### src/rtl/branch_sequencer_if.sv
// Bus between decode/ALU and the branch sequencer.
// The BRANCH_STATS_EN macro adds the branch statistics counters.
interface branch_sequencer_if #(
    parameter int unsigned ADDR_W = 32
);
    logic              instr_valid;
    logic [5:0]        opcode;
    logic [ADDR_W-1:0] offset;
    logic [ADDR_W-1:0] rs_val;
    logic              alu_zero;
    logic              alu_sign;
    logic              alu_carry;
    logic              flag_we;
    logic              exec_done;
    logic [ADDR_W-1:0] pc;
    logic              fetch_req;
    logic              taken;
    logic              link_we;
    logic [ADDR_W-1:0] link_data;
    logic [2:0]        flags_q;
`ifdef BRANCH_STATS_EN
    logic [15:0]       br_total_cnt;
    logic [15:0]       br_taken_cnt;
`endif

    modport master (
        output instr_valid, opcode, offset, rs_val,
        output alu_zero, alu_sign, alu_carry, flag_we, exec_done,
`ifdef BRANCH_STATS_EN
        input  br_total_cnt, br_taken_cnt,
`endif
        input  pc, fetch_req, taken, link_we, link_data, flags_q
    );

    modport slave (
        input  instr_valid, opcode, offset, rs_val,
        input  alu_zero, alu_sign, alu_carry, flag_we, exec_done,
`ifdef BRANCH_STATS_EN
        output br_total_cnt, br_taken_cnt,
`endif
        output pc, fetch_req, taken, link_we, link_data, flags_q
    );
endinterface

### src/rtl/branch_sequencer.sv
// KGP-RISC PC sequencer: owns PC, flags and fetch/decide/execute FSM.
// Define BRANCH_STATS_EN to add saturating branch total/taken counters.
module branch_sequencer #(
    parameter int unsigned              ADDR_W   = 32,
    parameter logic [ADDR_W-1:0]        RESET_PC = '0,
    parameter int unsigned              PC_STEP  = 4
) (
    input  logic              clk,
    input  logic              rst,
    branch_sequencer_if.slave bus
);
    localparam logic [1:0] S_FETCH  = 2'd0;
    localparam logic [1:0] S_DECIDE = 2'd1;
    localparam logic [1:0] S_EXEC   = 2'd2;

    localparam logic [5:0] OP_B    = 6'b101000;
    localparam logic [5:0] OP_BR   = 6'b100000;
    localparam logic [5:0] OP_BL   = 6'b101011;
    localparam logic [5:0] OP_BLTZ = 6'b110000;
    localparam logic [5:0] OP_BZ   = 6'b110001;
    localparam logic [5:0] OP_BNZ  = 6'b110010;
    localparam logic [5:0] OP_BCY  = 6'b101001;
    localparam logic [5:0] OP_BNCY = 6'b101010;

    localparam logic [ADDR_W-1:0] STEP = ADDR_W'(PC_STEP);

    logic [1:0]        state, state_nxt;
    logic [5:0]        op_q;
    logic [ADDR_W-1:0] off_q, rs_q;
    logic [ADDR_W-1:0] pc_q, link_data_q, target;
    logic [2:0]        flags;
    logic              taken_q, link_we_q;
    logic              is_branch, cond;

    // Branch classification and condition against the pre-edge flags {zero, sign, carry}
    always_comb begin
        is_branch = 1'b0;
        cond      = 1'b0;
        state_nxt = state;
        target    = (op_q == OP_BR) ? rs_q : pc_q + off_q;
        case (op_q)
            OP_B, OP_BR, OP_BL: begin is_branch = 1'b1; cond = 1'b1;      end
            OP_BLTZ:            begin is_branch = 1'b1; cond = flags[1];  end
            OP_BZ:              begin is_branch = 1'b1; cond = flags[2];  end
            OP_BNZ:             begin is_branch = 1'b1; cond = ~flags[2]; end
            OP_BCY:             begin is_branch = 1'b1; cond = flags[0];  end
            OP_BNCY:            begin is_branch = 1'b1; cond = ~flags[0]; end
            default:            ;
        endcase
        case (state)
            S_FETCH:  if (bus.instr_valid) state_nxt = S_DECIDE;
            S_DECIDE: state_nxt = is_branch ? S_FETCH : S_EXEC;
            S_EXEC:   if (bus.exec_done) state_nxt = S_FETCH;
            default:  state_nxt = S_FETCH;
        endcase
    end

    always_ff @(posedge clk or posedge rst) begin
        if (rst) state <= S_FETCH;
        else     state <= state_nxt;
    end

    always_ff @(posedge clk or posedge rst) begin
        if (rst) begin
            pc_q        <= RESET_PC;
            op_q        <= '0;
            off_q       <= '0;
            rs_q        <= '0;
            flags       <= '0;
            taken_q     <= 1'b0;
            link_we_q   <= 1'b0;
            link_data_q <= '0;
        end else begin
            taken_q   <= 1'b0;
            link_we_q <= 1'b0;
            if (bus.flag_we) flags <= {bus.alu_zero, bus.alu_sign, bus.alu_carry};
            case (state)
                S_FETCH: if (bus.instr_valid) begin
                    op_q  <= bus.opcode;
                    off_q <= bus.offset;
                    rs_q  <= bus.rs_val;
                end
                S_DECIDE: if (is_branch) begin
                    if (cond) begin
                        pc_q    <= target;
                        taken_q <= 1'b1;
                    end else begin
                        pc_q <= pc_q + STEP;
                    end
                    if (op_q == OP_BL) begin
                        link_we_q   <= 1'b1;
                        link_data_q <= pc_q + STEP;
                    end
                end
                S_EXEC: if (bus.exec_done) pc_q <= pc_q + STEP;
                default: ;
            endcase
        end
    end

`ifdef BRANCH_STATS_EN
    logic [15:0] total_cnt, taken_cnt;

    // Saturating counters updated on each branch resolution
    always_ff @(posedge clk or posedge rst) begin
        if (rst) begin
            total_cnt <= '0;
            taken_cnt <= '0;
        end else if (state == S_DECIDE && is_branch) begin
            if (total_cnt != 16'hFFFF) total_cnt <= total_cnt + 16'd1;
            if (cond && taken_cnt != 16'hFFFF) taken_cnt <= taken_cnt + 16'd1;
        end
    end

    assign bus.br_total_cnt = total_cnt;
    assign bus.br_taken_cnt = taken_cnt;
`endif

    assign bus.pc        = pc_q;
    assign bus.fetch_req = (state == S_FETCH);
    assign bus.taken     = taken_q;
    assign bus.link_we   = link_we_q;
    assign bus.link_data = link_data_q;
    assign bus.flags_q   = flags;
endmodule

### src/flat_wrapper.sv
// flat-port wrapper written by rule: the top's interface ports become plain ports
module branch_sequencer_flat 
#(
    parameter int unsigned              ADDR_W   = 32,
    parameter logic [ADDR_W-1:0]        RESET_PC = '0,
    parameter int unsigned              PC_STEP  = 4
)
  (clk, rst, bus_instr_valid, bus_opcode, bus_offset, bus_rs_val, bus_alu_zero, bus_alu_sign, bus_alu_carry, bus_flag_we, bus_exec_done, bus_pc, bus_fetch_req, bus_taken, bus_link_we, bus_link_data, bus_flags_q);
  branch_sequencer_if #(.ADDR_W(ADDR_W)) bus_i ();
  input  logic clk;
  input  logic rst;
  input wire logic [$bits(bus_i.instr_valid)-1:0] bus_instr_valid;
  input wire logic [$bits(bus_i.opcode)-1:0] bus_opcode;
  input wire logic [$bits(bus_i.offset)-1:0] bus_offset;
  input wire logic [$bits(bus_i.rs_val)-1:0] bus_rs_val;
  input wire logic [$bits(bus_i.alu_zero)-1:0] bus_alu_zero;
  input wire logic [$bits(bus_i.alu_sign)-1:0] bus_alu_sign;
  input wire logic [$bits(bus_i.alu_carry)-1:0] bus_alu_carry;
  input wire logic [$bits(bus_i.flag_we)-1:0] bus_flag_we;
  input wire logic [$bits(bus_i.exec_done)-1:0] bus_exec_done;
  output wire logic [$bits(bus_i.pc)-1:0] bus_pc;
  output wire logic [$bits(bus_i.fetch_req)-1:0] bus_fetch_req;
  output wire logic [$bits(bus_i.taken)-1:0] bus_taken;
  output wire logic [$bits(bus_i.link_we)-1:0] bus_link_we;
  output wire logic [$bits(bus_i.link_data)-1:0] bus_link_data;
  output wire logic [$bits(bus_i.flags_q)-1:0] bus_flags_q;
  assign bus_i.instr_valid = bus_instr_valid;
  assign bus_i.opcode = bus_opcode;
  assign bus_i.offset = bus_offset;
  assign bus_i.rs_val = bus_rs_val;
  assign bus_i.alu_zero = bus_alu_zero;
  assign bus_i.alu_sign = bus_alu_sign;
  assign bus_i.alu_carry = bus_alu_carry;
  assign bus_i.flag_we = bus_flag_we;
  assign bus_i.exec_done = bus_exec_done;
  assign bus_pc = bus_i.pc;
  assign bus_fetch_req = bus_i.fetch_req;
  assign bus_taken = bus_i.taken;
  assign bus_link_we = bus_i.link_we;
  assign bus_link_data = bus_i.link_data;
  assign bus_flags_q = bus_i.flags_q;
  branch_sequencer #(.ADDR_W(ADDR_W), .RESET_PC(RESET_PC), .PC_STEP(PC_STEP)) u_core (.clk(clk), .rst(rst), .bus(bus_i));
endmodule
### config.mk
export PLATFORM = ihp-sg13g2
export DESIGN_NAME = branch_sequencer_flat
export DESIGN_NICKNAME = d
export VERILOG_FILES = /design/src/rtl/branch_sequencer_if.sv /design/src/rtl/branch_sequencer.sv /design/src/flat_wrapper.sv
export SDC_FILE = /design/constraint.sdc
export NUM_CORES = 1
export LEC_CHECK = 0
export BUFFER_PORTS_ARGS = -buffer_cell sg13g2_buf_2
export CORE_ASPECT_RATIO = 0.8
export CORE_MARGIN = 20
export CORE_UTILIZATION = 59
export CTS_BUF_LIST = sg13g2_buf_4 sg13g2_buf_8
export CTS_CLUSTER_SIZE = 6
export DETAILED_ROUTE_END_ITERATION = 10
export HOLD_SLACK_MARGIN = 0.03
export PLACE_DENSITY = 0.93
export SETUP_SLACK_MARGIN = 0.02
export SYNTH_ARGS = -nofsm -noshare
export SYNTH_HDL_FRONTEND = slang
export SYNTH_SLANG_ARGS = --single-unit
### constraint.sdc
create_clock -name clk -period 3.5 [get_ports clk]
set_input_delay 0.35 -clock clk [delete_from_list [all_inputs] [get_ports clk]]
set_output_delay 0.35 -clock clk [all_outputs]
set_load 0.01 [all_outputs]
=== Word-level counts from Yosys, hierarchy flattened ===
Index checks and enable logic that the tools add are counted.

* Register bits: 141
* Latch bits: 0
* Bits in writable memories: 0
* Bits in read-only memories: 0
* Input port bits: 78
* Output and inout port bits: 70
* Memories kept: 0

* Add/sub/neg operators: 2
* Multiply operators: 0
* Divide/modulo/power cells: 0
* Magnitude comparators: 0
* Equal/unequal tests: 13
* Shifts and indexed selects: 0
* Muxes and demuxes: 17
* Bitwise gates (word level): 2
* Reductions and logical operators: 8

{| class="wikitable"
|+ Operator list
! operator !! count
|-
| two-way mux 32 bit || 4
|-
| one-hot mux 32 bit (2 select lines) || 1
|-
| equality test 6 bit, second input constant || 8
|-
| adder 32 x 3 -> 32 bit, second input constant || 1
|-
| adder 32 bit || 1
|-
| OR reduction 8 bit || 1
|-
| two-way mux 1 bit || 7
|-
| two-way mux 2 bit || 3
|-
| one-hot mux 1 bit (6 select lines) || 1
|-
| one-hot mux 2 bit (3 select lines) || 1
|-
| AND reduction 3 bit || 2
|-
| inequality test 2 bit, second input constant || 2
|-
| AND reduction 2 bit || 2
|-
| OR reduction 3 bit || 1
|-
| equality test 2 x 1 -> 1 bit, second input constant || 1
|-
| equality test 2 bit, second input constant || 1
|-
| zero test 2 bit || 1
|-
| inequality test 2 x 1 -> 1 bit, second input constant || 1
|-
| NOT 1 bit || 2
|-
| nonzero test 2 bit || 1
|}

=== Logic depth before layout (Yosys ltp) ===
Gate-level depths: netlist of run 1.

* Depth in word-level cells: 6
* Mapped depth: 17
* Gate-level depth less buffers: 11

=== Least setup slack after synthesis of run 1 ===
No wires, ideal clock.

* Path kind: reg2reg
* Start: register u_core.pc_q[2] (netlist: u_core.bus.pc[2])
* End: register u_core.pc_q[31] (netlist: u_core.bus.pc[31])
* Library setup time: 124 ps
* Arrival: 2117 ps
* Required time: 3376 ps
* Path slack: 1259 ps
* Stages on the path, launching flop included: 18
* Buffers on the path: 6
* Cells stage by stage: dfrbpq_1 -> buf_8 -> and4_1 -> buf_8 -> nand4_1 -> buf_4 -> nor4_2 -> and4_2 -> and2_2 -> buf_8 -> and2_2 -> buf_8 -> and4_1 -> buf_8 -> nand2_2 -> a21o_1 -> a221oi_1 -> o21ai_1

* Longest elaborated chain between the ends: 5

{| class="wikitable"
|+ Ends and longest elaborated chain
! item !! line !! source
|-
| start: declaration || branch_sequencer.sv:30 || <nowiki>logic [ADDR_W-1:0] pc_q, link_data_q, target;</nowiki>
|-
| start signal: assignment || branch_sequencer.sv:85 || <nowiki>pc_q <= target;</nowiki>
|-
| start signal: assignment || branch_sequencer.sv:88 || <nowiki>pc_q <= pc_q + STEP;</nowiki>
|-
| start signal: assignment || branch_sequencer.sv:95 || <nowiki>S_EXEC: if (bus.exec_done) pc_q <= pc_q + STEP;</nowiki>
|-
| adder 32 bit || branch_sequencer.sv:40 || <nowiki>target = (op_q == OP_BR) ? rs_q : pc_q + off_q;</nowiki>
|-
| two-way mux 32 bit || branch_sequencer.sv:40 ||
|-
| two-way mux 32 bit || branch_sequencer.sv:84 || <nowiki>if (cond) begin</nowiki>
|-
| two-way mux 32 bit || branch_sequencer.sv:83 || <nowiki>S_DECIDE: if (is_branch) begin</nowiki>
|-
| one-hot mux 32 bit (2 select lines) (*) || branch_sequencer.sv:77 || <nowiki>case (state)</nowiki>
|}

Every way passes the cells marked *; elsewhere a longest branch is shown, timed or not. The select of a mux whose other input is x is not followed.
A chain may end at the register's enable or synchronous reset.

=== Final worst setup path of run 1 ===
* Start: register u_core.pc_q[4] (netlist: u_core.bus.pc[4])
* End: register u_core.pc_q[31] (netlist: u_core.bus.pc[31])

The elaborated chain is that of the path after synthesis.

==> results of run 1 <==
[metrics by stage]
step | utilization | total power, uW | std cells | area, um^2
3_5_place_dp | 0.641 | 6760 | 1128 | 16900
2_1_floorplan | - | 6070 | 986 | 15900
6_report | 0.687 | 8430 | 1190 | 18100
5_1_grt | 0.687 | 8880 | 1190 | 18100
4_1_cts | 0.687 | 8390 | 1190 | 18100
3_3_place_gp | 0.641 | 6630 | 1128 | 16900
[cell type report]
type,instances,share of cell area
Inverter,33,0.00992
Multi-Input combinational cell,712,0.429
Timing Repair Buffer,242,0.112
Clock inverter,13,0.00391
Sequential cell,141,0.382
Clock buffer,49,0.0639
[sequential cells by signal, indices dropped and copies added (netlist names)]
| register | flops |
|---|---|
| u_core.op_q | 6 |
| u_core.bus.taken | 1 |
| u_core.state | 2 |
| u_core.bus.pc | 32 |
| u_core.rs_q | 32 |
| u_core.bus.flags_q | 3 |
| u_core.bus.link_we | 1 |
| u_core.bus.link_data | 32 |
| u_core.off_q | 32 |
[power groups by stage]
stage | Sequential (uW) | Clock, uW | Combinational [uW]
global route | 3640 | 1650 | 3590
CTS | 3570 | 1570 | 3250
detailed placement | 3570 | 0 | 3200
global placement | 3540 | 0 | 3090
finish | 3570 | 1560 | 3300
floorplan | 3360 | 0 | 2710
[cells in the mapped netlist (all sizes together), types with 8 or more instances]
cell      n
xor2     30
and4      8
xnor2    56
inv      33
nand2    63
and2     21
nor4     10
dfrbpq  141
or3       8
nand4    12
nand2b   14
a221oi   21
a22oi    24
nor2    106
nand3    25
or2      17
nor3     25
nor2b     8
buf     100
a21oi    67
mux2     78
o21ai    94
a21o     19
[critical path, cell delays in order (launching register included)]
cell,delay [ns]
dfrbpq_1,0.27
and4_1,0.28
nand4_1,0.44
nor4_2,0.25
and4_2,0.27
and2_2,0.14
and2_2,0.14
and4_1,0.26
nand2_2,0.11
a21o_1,0.14
a221oi_1,0.16
o21ai_1,0.06
[final timing paths]
| kind | startpoint | end | slack [ns] | depth (start not counted) |
|---|---|---|---|---|
| setup reg to reg | u_core.bus.pc[4] | u_core.bus.pc[31] | 0.84 | 11 |
| min in group asynchronous | rst | u_core.rs_q[27] | 0.40 | 2 |
| max in group asynchronous | rst | u_core.off_q[14] | 2.20 | 6 |
| hold reg to reg | u_core.bus.link_data[7] | u_core.bus.link_data[7] | 0.30 | 2 |
| hold / removal | bus_flag_we | u_core.bus.flags_q[0] | 0.22 | 2 |
| setup / recovery | u_core.bus.pc[4] | u_core.bus.pc[31] | 0.84 | 11 |
[kinds of logic after synthesis]
| group | Yosys count | synth area share |
|---|---|---|
| AOI/OAI and AO/OA | 225 | 0.142 |
| muxes | 78 | 0.0887 |
| and+or+nand+nor | 323 | 0.177 |
| buffers and inverters | 133 | 0.0802 |
| DFF | 141 | 0.433 |
| xor gates and xnor gates | 86 | 0.0783 |
[routing by layer]
metal / vias to the layer above / share of wire / global-route usage
Metal4: 6 / 0.055 / 0.00163
Metal2: 3598 / 0.50 / 0.288
Metal5: - / 0.0013 / 0
Metal3: 345 / 0.45 / 0.177
Metal1: 3906 / - / -
==> results.cfg, run 1 <==
[cts]
cts_resized = 0
cts_buffers = 49
clock_latency_ns = 0.30
htreeDepth = 5
cts_root_buf = buf_8
clock_path_buffers = 3
cts_tree = built
ctsHoldBuffers = 0
cts_setup_buffers = 0
clk_pin_slew_ns = 0.03
cts_num_sinks = 141

[sta]
setup_viol = 0
holdWs_ns = 0.219
finalHoldViolCount = 0
rsz0062_at_grt = false
slew_violations = 0
fmaxAchievable_mhz = 376
fin_setup_tns_ns = 0
fin_crit_ns = 2.66
slew_headroom = 0.796
drv_fanout = 1
timing.final.ws_setup_ns = 0.838
clock_skew_ns = 0.00731
worst_pin_slew_ns = 0.512
min_period_over_period = 0.761

[die]
die_w_um = 224
num_tap_cells = 0
core_um2 = 26300
start_util = 0.606
dieArea_um2 = 41900
ios = 148
die_y_um = 187
num_rows = 38

[placed_design]
gp_congestion = 0.565
place_ws_ns = 0.903
dpl.hpwl_um = 26900
port_buffers = 147

[drt]
wl_metal3_um = 15800
finalWirelength_um = 35500
drt_iter0_markers = 529
wl_metal4_um = 1970
vias_per_cell = 6.60
vias = 7855
drtAntennaViolNets = 0
wl_metal2_um = 17600
drtPass1Iterations = 4
routedWlPerCell_um = 29.8
drc = 0

[layout]
nets = 1257
layout_commonest_cell = buf_2
diodes = 0
regArea_um2 = 6910
nFillCells = 1210
final_cell_mix = buf_2 (147), dfrbpq_1 (141), nor2_1 (105), buf_1 (95), o21ai_1 (94)
syn2layout_area_growth_pct = 13.5
drive_gt1_frac = 0.174
multi_input_area_um2 = 7760

[pwr]
switching_share = 0.337
pwr-share-clk = 0.186
comb_power_share = 0.391
ir_worst_vdd_v = 0.00725
switchingPower_uw = 2840
p_leak_uw = 0.646
pwr-share-seq = 0.424
p_int_uw = 5590
powerDensity_nw_per_um2 = 466

[critical_path]
critPathLaunchType = flip-flop
critPathKind = flip-flop to flip-flop
critical_path_required_ns = 3.68
arrival_ns = 2.84
worst-path-max-fanout = 8
critPathCaptureType = flip-flop

[grt]
grt_max_degree = 17
grt_pass1_vias = 7870
grt_remaining_overflow = 0
antenna_found_initial = 0
grt_pass1_wl_um = 54800
track_usage = 0.113

[logic_synthesis]
yosys_warnings = 1
netlist.area_leader.share = 0.433
ys_seq_elements = 141
seq_area_frac_synth = 0.433
synthFlopType = dfrbpq_1
syn_area_um2 = 15900
yosysUniqueCellTypes = 34
syn-num-nets = 1064
synthCells = 986
yosys-top-cells-area = dfrbpq_1 (43%), mux2_1 (8.9%), o21ai_1 (5.3%)
avgSynthCellArea_um2 = 16.2
yosys.area.top_type = dfrbpq_1

[status]
outcome = finished with violations
violations = max-fanout violations

[hold_path]
hp-class = input pin to flip-flop

[flow_run]
cap_violations = 0
Power figures use the tool's default switching activity.
==> inputs of run 2 (changes only) <==
ABC_AREA = 1   (was default)
CORE_UTILIZATION = 52   (was 59)
PLACE_DENSITY = 0.88   (was 0.93)
clock period = 2.1 ns   (was 3.5 ns; I/O delays follow)
==> run 2 against run 1 <==
Compared with the run above:
- the flow finishes with violations (max-fanout violations, negative setup slack)
- non-clock buffer count is 172 higher
- highest routed layer unchanged
- setup slack worse by 2.1 ns
- cell area is 3.3% higher
- core utilization is 1.7 points higher
- final cell count is 17% higher
- register-to-register slack worse by 2.1 ns
- wire length is 1.1% higher
- hold slack worse by 0.16 ns
==> results.cfg, run 2 <==
[status]
outcome = finished with violations
violations = max-fanout violations, negative setup slack

[pwr]
switchingPower_uw = 4730
pwr-share-clk = 0.182
p_leak_uw = 0.637
pwr-share-seq = 0.415
comb_power_share = 0.403
switching_share = 0.330
ir_worst_vdd_v = 0.0224
p_int_uw = 9600
powerDensity_nw_per_um2 = 766

[critical_path]
rr_startpoint = u_core.bus.pc[2]
critical_path_required_ns = 2.26
worst-path-max-fanout = 2
reg2reg_slack_ns = -1.31
cp-startpoint = u_core.bus.pc[2]
arrival_ns = 3.56
rr_endpoint = u_core.bus.pc[13]
critPathCaptureType = flip-flop
critPathLaunchType = flip-flop
worst_path_largest_cell_delay_ns = 0.19
worstRegToRegCells = 40
path_common_cell = buf_1
crit_path_top_delay_cell = dfrbpq_2
critPathKind = flip-flop to flip-flop

[drt]
wl_metal2_um = 18000
drt_iter0_markers = 446
finalWirelength_um = 35800
drc = 0
wl_metal4_um = 3140
vias = 8219
drtAntennaViolNets = 0
drtPass1Iterations = 5
routedWlPerCell_um = 25.8
wl_metal3_um = 14700
vias_per_cell = 5.90

[sta]
fin_crit_ns = 3.41
fmaxAchievable_mhz = 294
drv_fanout = 1
timing.final.ws_setup_ns = -1.31
slew_violations = 0
min_period_over_period = 1.62
holdWs_ns = 0.0592
slew_headroom = 0.896
setup_viol = 36
clock_skew_ns = 0.00759
worst_pin_slew_ns = 0.262
rsz0062_at_grt = true
finalHoldViolCount = 0

[layout]
nets = 1459
nFillCells = 1199
final_cell_area_um2 = 18700
diodes = 0
drive_gt1_frac = 0.216
layout_commonest_cell = buf_1
final_core_util = 0.705
syn2layout_area_growth_pct = 31.0
final_cell_mix = buf_1 (244), buf_2 (164), nand2_1 (138), dfrbpq_1 (135), inv_1 (128)

[logic_synthesis]
ys_seq_elements = 141
synthCells = 954
seq_area_frac_synth = 0.484
avgSynthCellArea_um2 = 15.0
synthFlopType = dfrbpq_1
yosys_warnings = 1
netlist.area_leader.share = 0.484
yosys.area.top_type = dfrbpq_1
yosysMostFrequentCell = nand2_1
syn-num-nets = 1032
netlist_top_cells_count = nand2_1 (153), dfrbpq_1 (141), inv_1 (120), a21oi_1 (117), nor2_1 (113)
yosysUniqueCellTypes = 26
syn_area_um2 = 14300
yosys-top-cells-area = dfrbpq_1 (48%), mux2_1 (8.4%), nand2_1 (7.8%)

[cts]
clock_path_buffers = 3
cts_root_buf = buf_8
htreeDepth = 5
clk_pin_slew_ns = 0.03
ctsHoldBuffers = 0
clock_latency_ns = 0.30
cts_num_sinks = 141
cts_tree = built
cts_buffers = 49

[die]
start_util = 0.538
die_y_um = 188
die_w_um = 225
num_tap_cells = 0
core_um2 = 26500
dieArea_um2 = 42400
ios = 148
num_rows = 38

[hold_path]
hp-class = input pin to flip-flop
min_path_cells = 2
min_to = u_core.state[1]
hold_start = bus_exec_done

[flow_run]
cap_violations = 0

[grt]
track_usage = 0.109
grt_remaining_overflow = 0
antenna_found_initial = 0
grt_pass1_vias = 8033
grt_max_degree = 17
grt_pass1_wl_um = 54300

[placed_design]
place_ws_ns = -0.744
port_buffers = 147
gp_congestion = 0.517
dpl.hpwl_um = 25000
postPlaceCellArea_um2 = 16700
-- run 2: how the worst max path moves through the flow --
stage                     slack [ns]  depth (start not counted)                end
after floorplan                -0.76                         41  u_core.bus.pc[31]
after global placement         -0.63                         40  u_core.bus.pc[31]
after detailed placement       -0.74                         39  u_core.bus.pc[30]
after CTS                      -0.67                         39  u_core.bus.pc[30]
after global routing           -1.49                         40  u_core.bus.pc[13]
final                          -1.31                         40  u_core.bus.pc[13]
-- run 2: cells by family after synthesis --
family                    Yosys count  synth area share
and+or+nand+nor                   358             0.200
AOI/OAI and AO/OA                 180             0.117
muxes                              66            0.0839
buffers and inverters             169            0.0746
xor gates and xnor gates           40            0.0407
DFF                               141             0.484
-- run 2: cell type report --
type | instances | area [um^2] | area share
flip-flops and latches | 141 | 6920 | 0.370
multi-input cells | 644 | 6430 | 0.344
repair buffers | 414 | 3380 | 0.181
clock buffers | 49 | 1160 | 0.0618
inverters | 131 | 742 | 0.0397
clock inverters | 13 | 70.8 | 0.00378
-- run 2: repair_timing --
item                                    CTS  global route
setup buffers                            80            49
endpoints found under the setup margin   26            38
pin swaps                                 7            29
hold endpoints to repair                  0             0
resized for setup                         6            58
-- run 2: power by group through the flow --
stage	registers, uW	clock network, uW	logic, uW
2_1_floorplan	5880	0	3280
3_3_place_gp	5880	0	4940
3_5_place_dp	5930	0	5110
4_1_cts	5920	2610	5410
5_1_grt	6050	2750	6390
6_report	5940	2610	5780
-- run 2: per-stage QoR --
| stage | power (uW) | setup TNS, ns | cells |
|---|---|---|---|
| detailed placement | 11000 | -10.60 | 1253 |
| floorplan | 9160 | -8.63 | 954 |
| global placement | 10800 | -8.11 | 1253 |
| finish | 14300 | -24.57 | 1392 |
| global route | 15200 | -30.79 | 1392 |
| CTS | 13900 | -12.50 | 1395 |
-- run 2: critical path: cells and delay by family, from the launching register on --
kind            cells  cell delay, ns
compound gates      2            0.17
xor+xnor            1            0.10
simple gates       10            0.85
buf+inv            27            1.92
flops               1            0.19
-- run 2: per-layer routing --
metal / global-route usage / share of wire
Metal5: 0 / 0.00047
Metal4: 0.0101 / 0.088
Metal3: 0.165 / 0.41
Metal2: 0.275 / 0.50
==> inputs of run 3 (changes only) <==
ABC_AREA = default   (was 1)
CORE_UTILIZATION = 53   (was 52)
==> run 3 against run 2 <==
Compared with the run above:
- the flow finishes with violations (max-fanout violations)
- total power increased by 1.8%
- wire length grew 4.4%
- final cell count shrank 8.3%
- sequential share of layout area shrank 0.30 points
- critical path depth decreased by 27
- die area increased by 7.7%
- clock power about the same
- maximum frequency grew 62%
- clock-buffer cell count did not move
- sequential power about the same
- critical path type unchanged
- highest routed layer unchanged
==> results.cfg, run 3 (synthesized netlist as in run 1, its figures left out) <==
[critical_path]
path_cells = inv_1 > a221oi_1 > a221oi_1 > or3_1 > and4_1 > nor3_2 > o21ai_1 > buf_2 > nor3_2 > buf_1 > nand2_2 > a21oi_1 > nor3_2
worst-path-max-fanout = 7
critPathCaptureType = flip-flop
worst_path_largest_cell_delay_ns = 0.22
crit_path_top_delay_cell = dfrbpq_2
path_common_cell = nor3_2
critPathKind = flip-flop to flip-flop
arrival_ns = 2.29
critical_path_required_ns = 2.29
critPathLaunchType = flip-flop

[placed_design]
gp_congestion = 0.557
port_buffers = 147
dpl.hpwl_um = 28800
postPlaceCellArea_um2 = 17200

[cts]
ctsHoldBuffers = 0
clock_latency_ns = 0.31
cts_tree = built
cts_buffers = 49
clock_path_buffers = 3
htreeDepth = 5
clk_pin_slew_ns = 0.03
cts_num_sinks = 141
cts_root_buf = buf_8

[drt]
drtAntennaViolNets = 0
finalWirelength_um = 37400
drc = 0
vias = 8052
wl_metal2_um = 18500
routedWlPerCell_um = 29.3
drtPass1Iterations = 5
wl_metal4_um = 1640
drt_iter0_markers = 430
vias_per_cell = 6.31
wl_metal3_um = 17200

[die]
dieArea_um2 = 45700
core_um2 = 29200
die_w_um = 234
num_rows = 40
start_util = 0.545
ios = 148
die_y_um = 195
num_tap_cells = 0

[sta]
setup_viol = 0
rsz0062_at_grt = true
worst_pin_slew_ns = 0.387
slew_headroom = 0.846
slew_violations = 0
fin_crit_ns = 2.10
drv_fanout = 1
min_period_over_period = 0.999
finalHoldViolCount = 0
clock_skew_ns = 0.0101
fmaxAchievable_mhz = 477

[grt]
antenna_found_initial = 0
grt_max_degree = 17
grt_pass1_vias = 7844
grt_pass1_wl_um = 55600
grt_remaining_overflow = 0
track_usage = 0.105

[layout]
regArea_um2 = 6930
final_cell_mix = buf_1 (165), buf_2 (159), dfrbpq_1 (127), nor2_1 (103), o21ai_1 (94)
syn2layout_area_growth_pct = 18.5
drive_gt1_frac = 0.196
final_cell_area_um2 = 18900
layout_commonest_cell = buf_1
multi_input_area_um2 = 7830
nFillCells = 1469
nets = 1343
diodes = 0

[flow_run]
cap_violations = 0

[pwr]
powerDensity_nw_per_um2 = 772
ir_worst_vdd_v = 0.0104
power_uw = 14600
p_leak_uw = 0.774

[status]
outcome = finished with violations
violations = max-fanout violations

[hold_path]
hp-class = input pin to flip-flop
==> run 3: worst paths after layout <==
path / cells past startpoint / endpoint / slack, ns / from
worst min register to register: 2 / u_core.bus.link_data[10] / 0.30 / u_core.bus.link_data[10]
worst max-delay path: 13 / u_core.bus.pc[29] / 0.002 / u_core.bus.pc[13]
min in group asynchronous: 3 / u_core.bus.link_data[24] / 0.30 / rst
max in group asynchronous: 5 / u_core.rs_q[4] / 1.27 / rst
worst max register to register: 13 / u_core.bus.pc[29] / 0.002 / u_core.bus.pc[13]
worst min-delay path: 2 / u_core.bus.flags_q[0] / 0.07 / bus_flag_we
==> run 3: where the power goes <==
group,internal [uW],switching (uW),total (uW)
clock network,1720,905,2630
registers,5170,748,5920
logic,2780,3250,6030
==> run 3: metal layers <==
metal   part of all wire  global-route usage  vias up
Metal1                 -                   -     4076
Metal3              0.46               0.179      312
Metal2              0.49               0.249     3656
Metal4             0.044                   0        8
Metal5            0.0022                   0        -
==> run 3: through the flow <==
| stage | std cells | setup slack (ns) | TNS (ns) | hold slack [ns] | util |
|---|---|---|---|---|---|
| final | 1276 | 0.00184 | 0 | 0.0724 | 0.646 |
| after global routing | 1276 | -0.103 | -0.587 | 0.0481 | 0.646 |
| after CTS | 1238 | 0.0226 | 0 | 0.0393 | 0.632 |
| after detailed placement | 1171 | 0.00897 | 0 | 0.293 | 0.589 |
| after global placement | 1171 | 0.0961 | 0 | 0.291 | 0.589 |
| after floorplan | 986 | -0.0809 | -0.0809 | 0.284 | - |
==> run 3: layout make-up <==
cell class,count,share of cell area
Clock inverter,13,0.00375
Sequential cell,141,0.367
Clock buffer,49,0.0612
Timing Repair Buffer,328,0.144
Multi-Input combinational cell,712,0.415
Inverter,33,0.00960
==> run 3: worst max-delay path, delay by kind of cell, from the launching register on <==
family,cells,cell delay [ns]
buf+inv,3,0.34
compound gates,4,0.61
flops,1,0.22
simple gates,6,0.81
==> run 3: what timing repair did <==
item	in CTS	in global routing
setup endpoints to repair	7	17
gates resized for setup	1	32
pin swaps	7	40
endpoints found under the hold margin	0	0
cloned	0	0
setup buffers	5	39
